### src/rtl/mdio_pkg.sv
// Shared constants for the MDIO management master: state codes, frame field codes and lengths.
package mdio_pkg;

   localparam int unsigned CNT_W     = 6;
   localparam int unsigned ADDR_W    = 5;
   localparam int unsigned DATA_W    = 16;
   localparam int unsigned HDR_BITS  = 14;
   localparam int unsigned TA_BITS   = 2;
   localparam int unsigned DATA_BITS = 16;

   localparam logic [2:0] S_IDLE = 3'd0;
   localparam logic [2:0] S_PRE  = 3'd1;
   localparam logic [2:0] S_HDR  = 3'd2;
   localparam logic [2:0] S_TA   = 3'd3;
   localparam logic [2:0] S_DATA = 3'd4;
   localparam logic [2:0] S_DONE = 3'd5;

   localparam logic [1:0] ST_CODE = 2'b01;
   localparam logic [1:0] OP_WR   = 2'b01;
   localparam logic [1:0] OP_RD   = 2'b10;
   localparam logic [1:0] TA_WR   = 2'b10;

   // ST, OP, PHYAD, REGAD packed MSB first, as shifted onto the line
   function automatic logic [HDR_BITS-1:0] hdr_word(input logic             wr,
                                                    input logic [ADDR_W-1:0] phyad,
                                                    input logic [ADDR_W-1:0] regad);
      return {ST_CODE, (wr ? OP_WR : OP_RD), phyad, regad};
   endfunction

endpackage

### src/rtl/mdio_mgmt_ctrl_if.sv
// Requester and MDIO line bundle; master = controller side, slave = requesters/PHY side.
interface mdio_mgmt_ctrl_if;

   logic                          REQ0_VALID;
   logic                          REQ0_WR;
   logic [mdio_pkg::ADDR_W-1:0]   REQ0_PHYAD;
   logic [mdio_pkg::ADDR_W-1:0]   REQ0_REGAD;
   logic [mdio_pkg::DATA_W-1:0]   REQ0_WDATA;
   logic                          REQ0_DONE;
   logic                          REQ1_VALID;
   logic                          REQ1_WR;
   logic [mdio_pkg::ADDR_W-1:0]   REQ1_PHYAD;
   logic [mdio_pkg::ADDR_W-1:0]   REQ1_REGAD;
   logic [mdio_pkg::DATA_W-1:0]   REQ1_WDATA;
   logic                          REQ1_DONE;
   logic [mdio_pkg::DATA_W-1:0]   RDATA;
   logic                          BUSY;
   logic                          MDIO_OUT;
   logic                          MDIO_OE;
   logic                          MDIO_IN;

   modport master (
      input  REQ0_VALID, REQ0_WR, REQ0_PHYAD, REQ0_REGAD, REQ0_WDATA,
      input  REQ1_VALID, REQ1_WR, REQ1_PHYAD, REQ1_REGAD, REQ1_WDATA,
      input  MDIO_IN,
      output REQ0_DONE, REQ1_DONE, RDATA, BUSY, MDIO_OUT, MDIO_OE
   );

   modport slave (
      output REQ0_VALID, REQ0_WR, REQ0_PHYAD, REQ0_REGAD, REQ0_WDATA,
      output REQ1_VALID, REQ1_WR, REQ1_PHYAD, REQ1_REGAD, REQ1_WDATA,
      output MDIO_IN,
      input  REQ0_DONE, REQ1_DONE, RDATA, BUSY, MDIO_OUT, MDIO_OE
   );

endinterface

### src/rtl/mdio_rr_arbiter.sv
// Two-way round-robin arbiter; last_grant_q also names the owner of the frame in flight.
module mdio_rr_arbiter (
   input  logic       clk,
   input  logic       rst_n,
   input  logic [1:0] req,
   input  logic       load,
   output logic       gnt_idx_c,
   output logic       last_grant_q
);

   // On contention the requester that did not win last time goes first
   always_comb begin
      gnt_idx_c = last_grant_q;
      case (req)
         2'b01:   gnt_idx_c = 1'b0;
         2'b10:   gnt_idx_c = 1'b1;
         2'b11:   gnt_idx_c = ~last_grant_q;
         default: gnt_idx_c = last_grant_q;
      endcase
   end

   always_ff @(posedge clk) begin
      if (!rst_n)    last_grant_q <= 1'b1;
      else if (load) last_grant_q <= gnt_idx_c;
   end

endmodule

### src/rtl/mdio_mgmt_ctrl.sv
// MDIO Clause-22 management master: arbitrates two requesters and serializes one frame at a time.
module mdio_mgmt_ctrl
   import mdio_pkg::*;
#(
   parameter int unsigned PRE_LEN = 32
) (
   input  logic                MDC,
   input  logic                RESET,
   mdio_mgmt_ctrl_if.master    bus
);

   localparam logic [CNT_W-1:0] PRE_LAST  = (PRE_LEN == 0) ? '0 : CNT_W'(PRE_LEN - 1);
   localparam logic [CNT_W-1:0] HDR_LAST  = CNT_W'(HDR_BITS - 1);
   localparam logic [CNT_W-1:0] TA_LAST   = CNT_W'(TA_BITS - 1);
   localparam logic [CNT_W-1:0] DATA_LAST = CNT_W'(DATA_BITS - 1);
   localparam logic [2:0]       FIRST_ST  = (PRE_LEN == 0) ? S_HDR : S_PRE;

   logic [2:0]        state_q, state_d;
   logic [CNT_W-1:0]  cnt_q, cnt_d;
   logic              wr_q, wr_d;
   logic [ADDR_W-1:0] phyad_q, phyad_d, regad_q, regad_d;
   logic [DATA_W-1:0] wdata_q, wdata_d, cap_q, cap_d, rdata_q, rdata_d;
   logic              busy_q, busy_d, done0_q, done0_d, done1_q, done1_d;
   logic              out_q, out_d, oe_q, oe_d;
   logic [HDR_BITS-1:0] hdr_d;
   logic [3:0]        hdr_idx, dat_idx;
   logic              grant_c, gnt_idx_c, owner_q;

   assign grant_c = (state_q == S_IDLE) && (bus.REQ0_VALID || bus.REQ1_VALID);

   mdio_rr_arbiter u_arb (
      .clk          (MDC),
      .rst_n        (RESET),
      .req          ({bus.REQ1_VALID, bus.REQ0_VALID}),
      .load         (grant_c),
      .gnt_idx_c    (gnt_idx_c),
      .last_grant_q (owner_q)
   );

   // Next state/counter first, then the line bit for the cycle that the next state occupies
   always_comb begin
      state_d = state_q;
      cnt_d   = cnt_q + CNT_W'(1);
      wr_d    = wr_q;
      phyad_d = phyad_q;
      regad_d = regad_q;
      wdata_d = wdata_q;
      cap_d   = cap_q;
      rdata_d = rdata_q;

      case (state_q)
         S_IDLE: begin
            cnt_d = '0;
            if (grant_c) begin
               state_d = FIRST_ST;
               wr_d    = gnt_idx_c ? bus.REQ1_WR    : bus.REQ0_WR;
               phyad_d = gnt_idx_c ? bus.REQ1_PHYAD : bus.REQ0_PHYAD;
               regad_d = gnt_idx_c ? bus.REQ1_REGAD : bus.REQ0_REGAD;
               wdata_d = gnt_idx_c ? bus.REQ1_WDATA : bus.REQ0_WDATA;
            end
         end
         S_PRE: if (cnt_q == PRE_LAST) begin state_d = S_HDR;  cnt_d = '0; end
         S_HDR: if (cnt_q == HDR_LAST) begin state_d = S_TA;   cnt_d = '0; end
         S_TA:  if (cnt_q == TA_LAST)  begin state_d = S_DATA; cnt_d = '0; end
         S_DATA: begin
            if (!wr_q) cap_d = {cap_q[DATA_W-2:0], bus.MDIO_IN};
            if (cnt_q == DATA_LAST) begin
               state_d = S_DONE;
               cnt_d   = '0;
               if (!wr_q) rdata_d = {cap_q[DATA_W-2:0], bus.MDIO_IN};
            end
         end
         S_DONE: begin state_d = S_IDLE; cnt_d = '0; end
         default: begin state_d = S_IDLE; cnt_d = '0; end
      endcase

      hdr_d   = hdr_word(wr_d, phyad_d, regad_d);
      hdr_idx = 4'(4'd13 - cnt_d[3:0]);
      dat_idx = ~cnt_d[3:0];
      out_d   = 1'b1;
      oe_d    = 1'b0;
      case (state_d)
         S_PRE:  oe_d = 1'b1;
         S_HDR:  begin oe_d = 1'b1; out_d = hdr_d[hdr_idx]; end
         S_TA:   begin oe_d = wr_d; out_d = wr_d ? TA_WR[~cnt_d[0]] : 1'b1; end
         S_DATA: begin oe_d = wr_d; out_d = wr_d ? wdata_d[dat_idx] : 1'b1; end
         default: begin oe_d = 1'b0; out_d = 1'b1; end
      endcase

      busy_d  = (state_d != S_IDLE);
      done0_d = (state_d == S_DONE) && !owner_q;
      done1_d = (state_d == S_DONE) &&  owner_q;
   end

   always_ff @(posedge MDC) begin
      if (!RESET) begin
         state_q <= S_IDLE;
         cnt_q   <= '0;
         wr_q    <= 1'b0;
         phyad_q <= '0;
         regad_q <= '0;
         wdata_q <= '0;
         cap_q   <= '0;
         rdata_q <= '0;
         busy_q  <= 1'b0;
         done0_q <= 1'b0;
         done1_q <= 1'b0;
         out_q   <= 1'b1;
         oe_q    <= 1'b0;
      end else begin
         state_q <= state_d;
         cnt_q   <= cnt_d;
         wr_q    <= wr_d;
         phyad_q <= phyad_d;
         regad_q <= regad_d;
         wdata_q <= wdata_d;
         cap_q   <= cap_d;
         rdata_q <= rdata_d;
         busy_q  <= busy_d;
         done0_q <= done0_d;
         done1_q <= done1_d;
         out_q   <= out_d;
         oe_q    <= oe_d;
      end
   end

   assign bus.REQ0_DONE = done0_q;
   assign bus.REQ1_DONE = done1_q;
   assign bus.RDATA     = rdata_q;
   assign bus.BUSY      = busy_q;
   assign bus.MDIO_OUT  = out_q;
   assign bus.MDIO_OE   = oe_q;

endmodule

### src/flat_wrapper.sv
// flat-port wrapper written by rule: the top's interface ports become plain ports
module mdio_mgmt_ctrl_flat import mdio_pkg::*;
#(
   parameter int unsigned PRE_LEN = 32
)
  (MDC, RESET, bus_REQ0_VALID, bus_REQ0_WR, bus_REQ0_PHYAD, bus_REQ0_REGAD, bus_REQ0_WDATA, bus_REQ1_VALID, bus_REQ1_WR, bus_REQ1_PHYAD, bus_REQ1_REGAD, bus_REQ1_WDATA, bus_MDIO_IN, bus_REQ0_DONE, bus_REQ1_DONE, bus_RDATA, bus_BUSY, bus_MDIO_OUT, bus_MDIO_OE);
  mdio_mgmt_ctrl_if bus_i ();
  input  logic MDC;
  input  logic RESET;
  input wire logic [$bits(bus_i.REQ0_VALID)-1:0] bus_REQ0_VALID;
  input wire logic [$bits(bus_i.REQ0_WR)-1:0] bus_REQ0_WR;
  input wire logic [$bits(bus_i.REQ0_PHYAD)-1:0] bus_REQ0_PHYAD;
  input wire logic [$bits(bus_i.REQ0_REGAD)-1:0] bus_REQ0_REGAD;
  input wire logic [$bits(bus_i.REQ0_WDATA)-1:0] bus_REQ0_WDATA;
  input wire logic [$bits(bus_i.REQ1_VALID)-1:0] bus_REQ1_VALID;
  input wire logic [$bits(bus_i.REQ1_WR)-1:0] bus_REQ1_WR;
  input wire logic [$bits(bus_i.REQ1_PHYAD)-1:0] bus_REQ1_PHYAD;
  input wire logic [$bits(bus_i.REQ1_REGAD)-1:0] bus_REQ1_REGAD;
  input wire logic [$bits(bus_i.REQ1_WDATA)-1:0] bus_REQ1_WDATA;
  input wire logic [$bits(bus_i.MDIO_IN)-1:0] bus_MDIO_IN;
  output wire logic [$bits(bus_i.REQ0_DONE)-1:0] bus_REQ0_DONE;
  output wire logic [$bits(bus_i.REQ1_DONE)-1:0] bus_REQ1_DONE;
  output wire logic [$bits(bus_i.RDATA)-1:0] bus_RDATA;
  output wire logic [$bits(bus_i.BUSY)-1:0] bus_BUSY;
  output wire logic [$bits(bus_i.MDIO_OUT)-1:0] bus_MDIO_OUT;
  output wire logic [$bits(bus_i.MDIO_OE)-1:0] bus_MDIO_OE;
  assign bus_i.REQ0_VALID = bus_REQ0_VALID;
  assign bus_i.REQ0_WR = bus_REQ0_WR;
  assign bus_i.REQ0_PHYAD = bus_REQ0_PHYAD;
  assign bus_i.REQ0_REGAD = bus_REQ0_REGAD;
  assign bus_i.REQ0_WDATA = bus_REQ0_WDATA;
  assign bus_i.REQ1_VALID = bus_REQ1_VALID;
  assign bus_i.REQ1_WR = bus_REQ1_WR;
  assign bus_i.REQ1_PHYAD = bus_REQ1_PHYAD;
  assign bus_i.REQ1_REGAD = bus_REQ1_REGAD;
  assign bus_i.REQ1_WDATA = bus_REQ1_WDATA;
  assign bus_i.MDIO_IN = bus_MDIO_IN;
  assign bus_REQ0_DONE = bus_i.REQ0_DONE;
  assign bus_REQ1_DONE = bus_i.REQ1_DONE;
  assign bus_RDATA = bus_i.RDATA;
  assign bus_BUSY = bus_i.BUSY;
  assign bus_MDIO_OUT = bus_i.MDIO_OUT;
  assign bus_MDIO_OE = bus_i.MDIO_OE;
  mdio_mgmt_ctrl #(.PRE_LEN(PRE_LEN)) u_core (.MDC(MDC), .RESET(RESET), .bus(bus_i));
endmodule
### config.mk
export PLATFORM = asap7
export DESIGN_NAME = mdio_mgmt_ctrl_flat
export DESIGN_NICKNAME = d
export VERILOG_FILES = /design/src/rtl/mdio_pkg.sv /design/src/rtl/mdio_mgmt_ctrl_if.sv /design/src/rtl/mdio_rr_arbiter.sv /design/src/rtl/mdio_mgmt_ctrl.sv /design/src/flat_wrapper.sv
export SDC_FILE = /design/constraint.sdc
export NUM_CORES = 1
export LEC_CHECK = 0
export BUFFER_PORTS_ARGS = -buffer_cell BUFx4_ASAP7_75t_R
export CAP_MARGIN = 40
export CORE_UTILIZATION = 40
export CORNER = BC
export CTS_BUF_LIST = BUFx4_ASAP7_75t_R BUFx8_ASAP7_75t_R
export DETAILED_ROUTE_END_ITERATION = 8
export HOLD_SLACK_MARGIN = 5.0
export MAX_ROUTING_LAYER = M5
export SYNTH_ARGS = -nofsm -noshare
export SYNTH_HDL_FRONTEND = slang
export SYNTH_SLANG_ARGS = --single-unit
### constraint.sdc
# times in ps, capacitances in fF
create_clock -name MDC -period 424 [get_ports MDC]
set_input_delay 127.2 -clock MDC [delete_from_list [all_inputs] [get_ports MDC]]
set_output_delay 127.2 -clock MDC [all_outputs]
set_load 0.5 [all_outputs]
# After elaboration in Yosys (flattened, before gate mapping)
# Index checks and enable logic that the tools add are counted.
[totals]
reg_bits = 73
in_bits = 59
out_inout_bits = 21
wordCells = 85
[classes]
n_addsub = 2
magnitude_cmp = 3
n_eq_ne = 16
mux = 35
bitwise = 4
reduce_logical = 11
[op_table]
columns = ["operator", "n"]
rows = [
  ["$mux 16", 3],
  ["$mux 5", 6],
  ["$mux 6", 4],
  ["$pmux 6 s4", 1],
  ["$mux 3", 5],
  ["$pmux 3 s5", 1],
  ["$eq 3x2->1 const B", 4],
  ["$eq 6x4->1 const B", 2],
  ["$lt 4x5->1 const B", 2],
  ["$eq 3x3->1 const B", 3],
  ["$mux 1", 9],
  ["$bmux 1 s4", 2],
  ["$add 6x1->6 const B", 1],
  ["$eq 3x1->1 const B", 2],
  ["$eq 6x1->1 const B", 1],
  ["$eq 6x5->1 const B", 1],
  ["$pmux 1 s3", 2],
  ["$eq 2x2->1 const B", 2],
  ["$not 4->4", 1],
  ["$reduce_or 2->1", 2],
  ["$sub 4x4->4 const A", 1],
  ["$logic_and 1x1->1", 3],
  ["$logic_not 3->1", 1],
  ["$not 1->1", 3],
  ["9 further kinds", 9],
]

# Longest topological paths before layout
# Gate-level depths: netlist of the first run.
[depth]
word_depth = 9
mapped_depth = 11
depth_no_buf = 8

# By module
# From an unflattened synthesis of the first run, not the netlist that was laid out.
[hier_totals]
cells_unflattened = 473
area_unflattened_um2 = 57.504
[modules_own_cells]
columns = ["mod", "n_inst", "cells_each", "area_each_um2", "seq_area_each_um2"]
rows = [
  ["mdio_mgmt_ctrl", 1, 466, 56.643, 20.995],
  ["mdio_rr_arbiter", 1, 7, 0.860, 0.292],
]

# Worst setup path before layout of the first run
# Ideal clock, no wire load.
[synth_timing]
kind = "input -> register"
startpoint = "in bus_REQ0_VALID"
endpoint = "reg u_core.out_q, in the netlist u_core.bus.MDIO_OUT"
setup_ps = 15.0
arrival_ps = 298.4
required_ps = 409.0
path_slack_ps = 110.6
stages = 10
n_path_buf = 2
cell_sequence = "OR2x2 -> BUFx4f -> NAND2x2 -> BUFx4f -> AOI211x1 -> OA22x2 -> AO32x1 -> OA21x2 -> NOR3x1 -> AO21x2"
[synth_between]
elab_chain_len = 9
elab_cells_between_ends = 31
cone_classes = "eq/ne (6); mux (23); reduce/logical (2)"
[synth_lines]
columns = ["element", "line_no", "source"]
rows = [
  ["start: declaration", "flat_wrapper.sv:10", "input wire logic [$bits(bus_i.REQ0_VALID)-1:0] bus_REQ0_VALID;"],
  ["$eq 2x2->1 / $eq 2x1->1 (equally long branches)", "mdio_rr_arbiter.sv:14", "case (req)"],
  ["$pmux 1 s3", "mdio_rr_arbiter.sv:14", ""],
  ["$mux 16 / $mux 1 (equally long branches)", "mdio_mgmt_ctrl.sv:59, mdio_mgmt_ctrl.sv:56", ""],
  ["$mux 16 / $mux 1 (equally long branches)", "mdio_mgmt_ctrl.sv:54", "if (grant_c) begin"],
  ["$mux 16 / $mux 1 (equally long branches)", "mdio_mgmt_ctrl.sv:51", "case (state_q)"],
  ["$bmux 1 s4 / $mux 2 (equally long branches)", "mdio_mgmt_ctrl.sv:86, mdio_pkg.sv:27", ""],
  ["$mux 1 (implied by the code) / $bmux 1 s4 (equally long branches)", "mdio_mgmt_ctrl.sv:86, mdio_mgmt_ctrl.sv:84", ""],
  ["$mux 1, on equally long branches", "mdio_mgmt_ctrl.sv:86, mdio_mgmt_ctrl.sv:84", ""],
  ["$pmux 1 s3 (*)", "mdio_mgmt_ctrl.sv:82", "case (state_d)"],
  ["end signal: assignment", "mdio_mgmt_ctrl.sv:122", "out_q <= out_d;"],
  ["end: declaration", "mdio_mgmt_ctrl.sv:24", "logic out_q, out_d, oe_q, oe_d;"],
]
# Every way passes the cells marked *; elsewhere a longest branch is shown, timed or not. The select of a mux whose other input is x is not followed.
# A chain may end at the register's enable or synchronous reset.

# Worst setup path in the final report of the first run
# Same ends and word-level chain as after synthesis.

==> results of run 1 <==
## worst paths after layout
path / startpoint / end / slack (ps) / cells past startpoint
worst max-delay path: bus_REQ0_VALID / u_core.bus.MDIO_OUT / 104 / 10
worst min-delay path: u_core.wdata_q[1] / u_core.wdata_q[1] / 41 / 1
worst max register to register: u_core.state_q[2] / u_core.bus.MDIO_OUT / 111 / 9
worst min register to register: u_core.wdata_q[1] / u_core.wdata_q[1] / 41 / 1
## layout by cell type (no fill, tap or decap), drive strengths merged, types with 3 or more instances in the layout
cell type  instances
OR4                5
AND2              18
OAI21              4
AND3              34
AOI211            21
OR2                7
OR3                6
AOI21              4
NOR2               6
AO21              38
NAND2             57
OA22               8
OA21               9
BUF               93
OA211             58
AO32               7
INV               55
XNOR2              3
XOR2               3
DFFHQN            73
AND4               3
## power breakdown
part | leakage, nW | internal, mW | switching, mW
Sequential | 11.8 | 0.275 | 0.0102
Clock | 1.17 | 0.0621 | 0.107
Combinational | 31.8 | 0.0697 | 0.0621
## critical path, cell delays in order
cell and delay (ps):
BUFx4 17, OR2x2 21, NAND2x2 43, BUFx3 39
AO21x1 18, OA22x2 16, AO32x1 18, OA211x2 21
NOR3x1 10, AO21x2 19
## per-layer routing
metal / track usage (%) / wire length, um / vias to the layer above
M1: - / - / 1765
M2: 18.0 / 532 / 2284
M3: 13.7 / 572 / 196
M4: 2.39 / 77 / 43
M5: 2.25 / 33 / 0
M6: - / 0 / 0
M7: - / 0 / -
## registers in the layout, indices dropped and copies added, names as in the netlist
register                   count
u_core.regad_q                 5
u_core.cnt_q                   6
u_core.bus.MDIO_OUT            1
u_core.u_arb.last_grant_q      1
u_core.cap_q                  15
u_core.state_q                 3
u_core.bus.RDATA              16
u_core.bus.REQ0_DONE           1
u_core.bus.BUSY                1
u_core.phyad_q                 5
u_core.bus.MDIO_OE             1
u_core.bus.REQ1_DONE           1
u_core.wr_q                    1
u_core.wdata_q                16
## final cells by class
| class | instances | area share (%) |
|---|---|---|
| clock buffers | 9 | 1.31 |
| clock inverters | 7 | 1.50 |
| inverters | 50 | 3.15 |
| multi-input cells | 306 | 47.7 |
| flip-flops and latches | 73 | 30.4 |
| well taps | 90 | 3.75 |
| repair buffers | 84 | 12.2 |
## cells by family (layout without fill, tap and decap cells)
family	count (synthesis)	after routing	share of synthesized area, %
flops	73	73	35.4
compound gates	158	158	32.2
simple gates	142	142	21.6
buf+inv	89	150	9.21
xor+xnor	6	6	1.62
==> results.ini, run 1 <==
[worst_setup_path]
crit_path_max_fanout = 29
worstSetupPathType = in2reg
crit_required_ps = 470
startpoint_type = input pin
cp.arrival_ps = 366
end_kind = flop

[yosys]
syn_area_sq_um = 60.1
synth_area_leaders = DFFHQNx1 35%, OA211x2 11%, NAND2x1 8.1%, AOI211x1 6.1%, AO21x1 5.4%
ys_seq_area_share_pct = 35.4
async_flop_share_pct = 0
synth.most_common_cell = DFFHQNx1
syn_inst = 468
synth_cell_types = 40
syn_nets = 527
yosysTopAreaCell = DFFHQNx1
synth-seq-cells = 73
ys.flop_type = DFFHQNx1
synth_commonest_cells = 73 x DFFHQNx1, 58 x OA211x2, 56 x NAND2x1, 49 x INVx1, 37 x AO21x1
avgSynthCellArea_sq_um = 0.128
ys_warn_count = 1
synth_top_area_share_pct = 35.4

[cells_and_area]
diodes = 0
multi_input_area_sq_um = 33.4
drive_above_1_share_pct = 41.0
fin_area_sq_um = 70.0
fillers = 768
regArea_sq_um = 21.3
fin_util_pct = 47.2
final_nets = 583
syn_to_final_growth_pct = 16.4
instances_no_fill = 619

[floorplan]
ioPinCount = 80
fp.dieH_um = 14.3
dieArea_sq_um = 203
num_rows = 45
die_width_um = 14.3
core_region_area_sq_um = 148
initial_core_util_pct = 40.6

[placed_design]
gp_congestion = 0.598
placed_cells_incl_taps = 603
hpwl_um = 881
pre_cts_ws_ps = 57.3
dpl_cell_area_sq_um = 68.0
io_buffers = 79

[clock_tree]
clk_pin_slew_worst_paths_ps = 19
cts_tree = done
hold_buffers = 0
root_buffer = BUFx4
insertion_delay_ps = 48
cts_max_level = 3
cts.sinks = 73
cts_resized = 0
cts_buffer_depth = 2
post-cts-setup-buffers = 0
cts_inserted_buffers = 9

[drt]
routed_wl_um = 1220
vias_per_cell = 6.93
drt_iter0_markers = 123
drc_errors = 0
num_vias = 4288
wl_per_cell_um = 1.96
drtAntennaViolNets = 0
dr.pass1.iters = 4

[global_routing]
grt_max_degree = 64
grt.total_usage_pct = 9.64
grt_pass1_wl_um = 1990
grt_pass1_vias = 4032
grt_overflow = 0

[timing]
timing.final.ws_setup_ps = 104
hold_ws_ps = 40.6
worst_pin_slew_ps = 115
fin_skew_ps = 3.26
tns_ps = 0
drv_slew = 0
finalCritPeriodShare_pct = 75.5
max_freq_mhz = 3120
finalHoldViolations = 0
slew-limit-headroom_pct = 64.1
layout_min_cycle_time_ps = 320
finalSetupViolations = 0
rsz0062_at_grt = false

[power_and_ir_drop]
ir_drop_mv = 1.84
leakage_nw = 44.8
p_total_mw = 0.586
p_per_area_mw_per_mm2 = 8370

[job]
drv_cap = 0

[status]
status = completed

[worst_hold_path]
hp-class = reg2reg

Note: power is estimated with default switching activity, not from simulation.
==> run 2, diff against run 1 <==
==> constraint.sdc (replaced) <==
# times in ps, capacitances in fF
create_clock -name MDC -period 307 [get_ports MDC]
set_input_delay 92.1 -clock MDC [delete_from_list [all_inputs] [get_ports MDC]]
set_output_delay 92.1 -clock MDC [all_outputs]
set_load 0.5 [all_outputs]
==> run 2 against run 1 <==
Compared with the run above: sequential power up 38%; non-clock buffer count up 8; clock skew down 0.064 ps; worst hold slack worse by 0.14 ps; wire length up 0.74%; flip-flop and latch count unchanged; global-route usage about the same; register-to-register slack worse by 71 ps; setup slack worse by 63 ps; clock-buffer cell count unchanged; critical endpoint unchanged.
==> results.ini, run 2 (synthesis gave the netlist of run 1 again) <==
[timing]
rsz0062_at_grt = false
drv_slew = 0  ; unchanged
finalHoldViolations = 0  ; unchanged
finalSetupViolations = 0  ; unchanged
finalCritPeriodShare_pct = 86.9
worst_pin_slew_ps = 107  ; -7.35 ps
fin_skew_ps = 3.19  ; -0.0643 ps
max_freq_mhz = 3750
layout_min_cycle_time_ps = 267
slew-limit-headroom_pct = 66.4  ; +2.3 points

[clock_tree]
post-cts-setup-buffers = 0  ; unchanged
root_buffer = BUFx4
cts_max_level = 3  ; unchanged
hold_buffers = 0  ; unchanged
cts_buffer_depth = 2  ; unchanged
cts_resized = 0  ; unchanged
cts_inserted_buffers = 9  ; unchanged
clk_pin_slew_worst_paths_ps = 20  ; about the same
cts.sinks = 73  ; unchanged
insertion_delay_ps = 48  ; about the same
cts_tree = done

[global_routing]
grt.total_usage_pct = 9.63  ; -0.010 points
grt_max_degree = 48  ; -25%
grt_overflow = 0  ; unchanged
grt_pass1_wl_um = 1980  ; -0.75%
grt_pass1_vias = 4130  ; +2.4%

[cells_and_area]
layout_commonest_cell = BUFx4
diodes = 0  ; unchanged
instances_no_fill = 627  ; +1.3%
regArea_sq_um = 21.3  ; unchanged
fin_util_pct = 47.9  ; +0.68 points
drive_above_1_share_pct = 41.9  ; +0.88 points
final_nets = 591  ; +1.4%
fillers = 767  ; -0.13%
multi_input_area_sq_um = 33.4  ; unchanged
fin_area_sq_um = 71.0  ; +1.4%
layout_common_cells = 88 x BUFx4, 73 x DFFHQNx1, 58 x OA211x2
syn_to_final_growth_pct = 18.1

[power_and_ir_drop]
pwr-share-seq_pct = 47.4  ; -1.2 points
p_switching_mw = 0.257  ; +43%
sw_frac_of_total_pct = 31.1  ; +0.48 points
p_total_mw = 0.827  ; +41%
comb_power_share_pct = 22.7  ; +0.2 points
leakage_nw = 45.9  ; +2.4%
clock_power_share_pct = 30.0  ; +1.1 points
p_per_area_mw_per_mm2 = 11600  ; +39%
p_int_mw = 0.570  ; +40%
ir_drop_mv = 2.62  ; +43%

[status]
status = completed

[drt]
m3_length_um = 581  ; +1.6%
dr.pass1.iters = 4  ; unchanged
wl_m4_um = 78  ; +1.3%
num_vias = 4292  ; +0.093%
vias_per_cell = 6.85  ; -1.2%
drt_iter0_markers = 101  ; -18%
wl_per_cell_um = 1.95  ; -0.55%
drtAntennaViolNets = 0  ; unchanged
drc_errors = 0  ; unchanged
highest_layer = M5
routed_wl_um = 1230  ; +0.74%
m2_length_um = 533  ; +0.19%

[worst_setup_path]
startpoint_type = flop
end_kind = flop
worstSetupPathType = reg2reg
cp.arrival_ps = 308  ; -58 ps
crit_path_max_fanout = 8  ; -72%
crit_required_ps = 348  ; -122 ps

[placed_design]
gp_congestion = 0.608  ; +1.7%
placed_cells_incl_taps = 611  ; +1.3%
hpwl_um = 923  ; +4.8%
io_buffers = 79  ; unchanged
dpl_cell_area_sq_um = 68.9  ; +1.3%

[floorplan]
ioPinCount = 80  ; unchanged
fp.dieH_um = 14.3  ; unchanged
initial_core_util_pct = 40.6  ; unchanged
dieArea_sq_um = 203  ; unchanged
core_region_area_sq_um = 148  ; unchanged
num_rows = 45  ; unchanged
die_width_um = 14.3  ; unchanged

[worst_hold_path]
hp-class = reg2reg

[job]
drv_cap = 0  ; unchanged

-- run 2: final timing paths --
| path | startpoint | endpoint | slack, ps | cells past startpoint |
|---|---|---|---|---|
| min | u_core.wdata_q[1] | u_core.wdata_q[1] | 40 | 1 |
| min reg2reg | u_core.wdata_q[1] | u_core.wdata_q[1] | 40 | 1 |
| max | u_core.cnt_q[0] | u_core.bus.MDIO_OUT | 40 | 9 |
| max reg2reg | u_core.cnt_q[0] | u_core.bus.MDIO_OUT | 40 | 9 |
-- run 2: layer usage --
metal	global-route usage, %	vias up
M1	-	1781
M2	17.2	2290
M3	14.2	186
M4	2.26	35
M5	2.47	0
M6	-	0
M7	-	-
-- run 2: layout make-up --
type,instances,area share [%]
timing repair buffer,92,13.3
multi-input combinational,306,47.0
inverter,50,3.10
clock buffer,9,1.29
clock inverter,7,1.66
tap,90,3.70
sequential,73,30.0
-- run 2: worst max-delay path, stage by stage (launching register included) --
cell and delay (ps):
DFFHQNx1 56, BUFx3 28, OR3x2 28, NAND2x1 21, INVx1 16, OA211x2 37, AO32x1 27, OA211x2 23
NOR3x1 10, AO21x2 12
-- run 2: power by group through the flow --
stage	combinational, mW	sequential, mW	clock [mW]
CTS	0.189	0.392	0.252
global placement	0.188	0.406	0
global route	0.197	0.393	0.264
finish	0.188	0.392	0.248
detailed placement	0.188	0.406	0
floorplan	0.149	0.402	0
-- run 2: per-stage QoR --
| step | hold WS, ps | setup TNS (ps) | setup WS, ps |
|---|---|---|---|
| after detailed placement | 40.2 | -2.99 | -2.99 |
| after CTS | 40.7 | 0 | 41.5 |
| after global routing | 41.7 | 0 | 32.7 |
| after global placement | 40.3 | -1.46 | -1.46 |
| after floorplan | 39.1 | 0 | 28.7 |
| final | 40.5 | 0 | 40.3 |
==> run 3, diff against run 2 <==
--- a/config.mk
+++ b/config.mk
@@ -7,12 +7,16 @@
 export LEC_CHECK = 0
 export BUFFER_PORTS_ARGS = -buffer_cell BUFx4_ASAP7_75t_R
 export CAP_MARGIN = 40
-export CORE_UTILIZATION = 40
+export CELL_PAD_IN_SITES_DETAIL_PLACEMENT = 2
+export CELL_PAD_IN_SITES_GLOBAL_PLACEMENT = 2
+export CORE_ASPECT_RATIO = 0.5
+export CORE_UTILIZATION = 38
 export CORNER = BC
 export CTS_BUF_LIST = BUFx4_ASAP7_75t_R BUFx8_ASAP7_75t_R
 export DETAILED_ROUTE_END_ITERATION = 8
 export HOLD_SLACK_MARGIN = 5.0
 export MAX_ROUTING_LAYER = M5
+export PLACE_DENSITY_LB_ADDON = 0.1
 export SYNTH_ARGS = -nofsm -noshare
 export SYNTH_HDL_FRONTEND = slang
 export SYNTH_SLANG_ARGS = --single-unit
==> run 3 against run 2 <==
Compared with the run above: global-route usage is 0.72 points higher; total power is 1.4% higher; register-to-register slack improved by 3 ps.
==> results.ini, run 3 (synthesis gave the netlist of run 1 again) <==
[drt]
drtAntennaViolNets = 0  ; unchanged
num_vias = 4458  ; +3.9%
m3_length_um = 598  ; +2.9%
vias_per_cell = 7.36  ; +7.5%
routed_wl_um = 1370  ; +12%
wl_per_cell_um = 2.25  ; +15%
drt_iter0_markers = 166  ; +64%
wl_m4_um = 96  ; +23%
dr.pass1.iters = 4  ; unchanged
drc_errors = 0  ; unchanged
m2_length_um = 633  ; +19%

[clock_tree]
cts_buffer_depth = 2  ; unchanged
hold_buffers = 0  ; unchanged
cts_max_level = 3  ; unchanged
cts.sinks = 73  ; unchanged
post-cts-setup-buffers = 0  ; unchanged
cts_tree = done
root_buffer = BUFx4
clk_pin_slew_worst_paths_ps = 21  ; about the same
cts_inserted_buffers = 9  ; unchanged
insertion_delay_ps = 49  ; about the same
cts_resized = 0  ; unchanged

[worst_setup_path]
end_kind = flop
endpoint = u_core.bus.MDIO_OUT
crit_path_max_fanout = 8  ; unchanged
crit_start = u_core.cnt_q[0]
reg2reg_to = u_core.bus.MDIO_OUT
crit_required_ps = 348  ; about the same
cp.arrival_ps = 305  ; -3 ps
worstSetupPathType = reg2reg
startpoint_type = flop
reg2reg_depth = 9  ; unchanged
rrSetupSlack_ps = 43  ; +3 ps
rr_startpoint = u_core.cnt_q[0]

[timing]
max_freq_mhz = 3790  ; +1.2%
finalCritPeriodShare_pct = 85.9  ; -1.0 points
hold_ws_ps = 40.6  ; +0.162 ps
layout_min_cycle_time_ps = 264  ; -3.08 ps
finalSetupViolations = 0  ; unchanged
drv_slew = 0  ; unchanged
fin_skew_ps = 3.26  ; +0.0722 ps
slew-limit-headroom_pct = 64.5  ; -1.9 points
worst_pin_slew_ps = 114  ; +6.01 ps
finalHoldViolations = 0  ; unchanged
timing.final.ws_setup_ps = 43.4  ; +3.08 ps
rsz0062_at_grt = false
tns_ps = 0  ; unchanged

[floorplan]
fp.dieH_um = 10.9  ; -24%
die_width_um = 19.8  ; +39%
initial_core_util_pct = 39.3  ; -1.3 points
core_region_area_sq_um = 153  ; +3.2%
ioPinCount = 80  ; unchanged
dieArea_sq_um = 216  ; +6.0%
num_rows = 32  ; -29%

[cells_and_area]
syn_to_final_growth_pct = 17.7
layout_commonest_cell = BUFx4
final_nets = 596  ; +0.85%
fillers = 976  ; +27%
layout_common_cells = 88 x BUFx4, 73 x DFFHQNx1, 58 x OA211x2
multi_input_area_sq_um = 33.4  ; unchanged
drive_above_1_share_pct = 42.4  ; +0.54 points
diodes = 0  ; unchanged
instances_no_fill = 606  ; -3.3%
fin_util_pct = 46.2  ; -1.7 points
regArea_sq_um = 21.3  ; unchanged

[global_routing]
grt_max_degree = 54  ; +13%
grt_overflow = 0  ; unchanged
grt_pass1_wl_um = 2210  ; +12%
grt.total_usage_pct = 10.4  ; +0.72 points
grt_pass1_vias = 4359  ; +5.5%

[power_and_ir_drop]
ir_drop_mv = 3.34  ; +27%
leakage_nw = 46.3  ; +0.84%
p_per_area_mw_per_mm2 = 11900  ; +1.8%

[placed_design]
pre_cts_ws_ps = 10.3  ; +13.3 ps
gp_congestion = 0.620  ; +1.9%
io_buffers = 79  ; unchanged
placed_cells_incl_taps = 590  ; -3.4%
hpwl_um = 1020  ; +10%

[job]
drv_cap = 0  ; unchanged

[status]
status = completed

[worst_hold_path]
hp-class = reg2reg

==> run 3: layout make-up <==
type,instances,area share [%]
multi-input combinational,306,47.2
sequential,73,30.1
timing repair buffer,97,14.0
inverter,50,3.11
tap,64,2.64
clock inverter,7,1.67
clock buffer,9,1.30
==> run 3: where the power goes <==
part           internal [mW]  switching [mW]
registers              0.379          0.0124
logic                  0.104          0.0907
clock network         0.0905           0.162
total                  0.574           0.265
==> run 3: critical path: stages, from the launching register on <==
cell,delay [ps]
DFFHQNx1,55
BUFx3,28
OR3x2,28
NAND2x1,20
INVx1,15
OA211x2,37
AO32x1,26
OA211x2,23
NOR3x1,10
AO21x2,12
==> run 3: layer usage <==
metal,vias to the layer above,GRT usage [%],part of all wire [%]
M3,175,14.2,44
M1,1791,-,-
M5,0,2.11,2.7
M7,-,-,0
M6,0,-,0
M2,2449,19.5,46
M4,43,3.14,7.0
==> run 3: metrics by stage <==
step                instance area, sq um  power (mW)
finish                              70.7       0.839
global route                        70.7       0.866
CTS                                 70.7       0.845
detailed placement                  68.6       0.602
global placement                    68.6       0.600
floorplan                           60.1       0.552
==> run 3: worst min path at each step <==
stage | startpoint | end | cells past startpoint
after floorplan | u_core.wdata_q[11] | u_core.wdata_q[11] | 1
final | u_core.wdata_q[7] | u_core.wdata_q[7] | 1
after CTS | u_core.wdata_q[11] | u_core.wdata_q[11] | 1
after global placement | u_core.wdata_q[11] | u_core.wdata_q[11] | 1
after detailed placement | u_core.wdata_q[11] | u_core.wdata_q[11] | 1
after global routing | u_core.wdata_q[5] | u_core.wdata_q[5] | 1
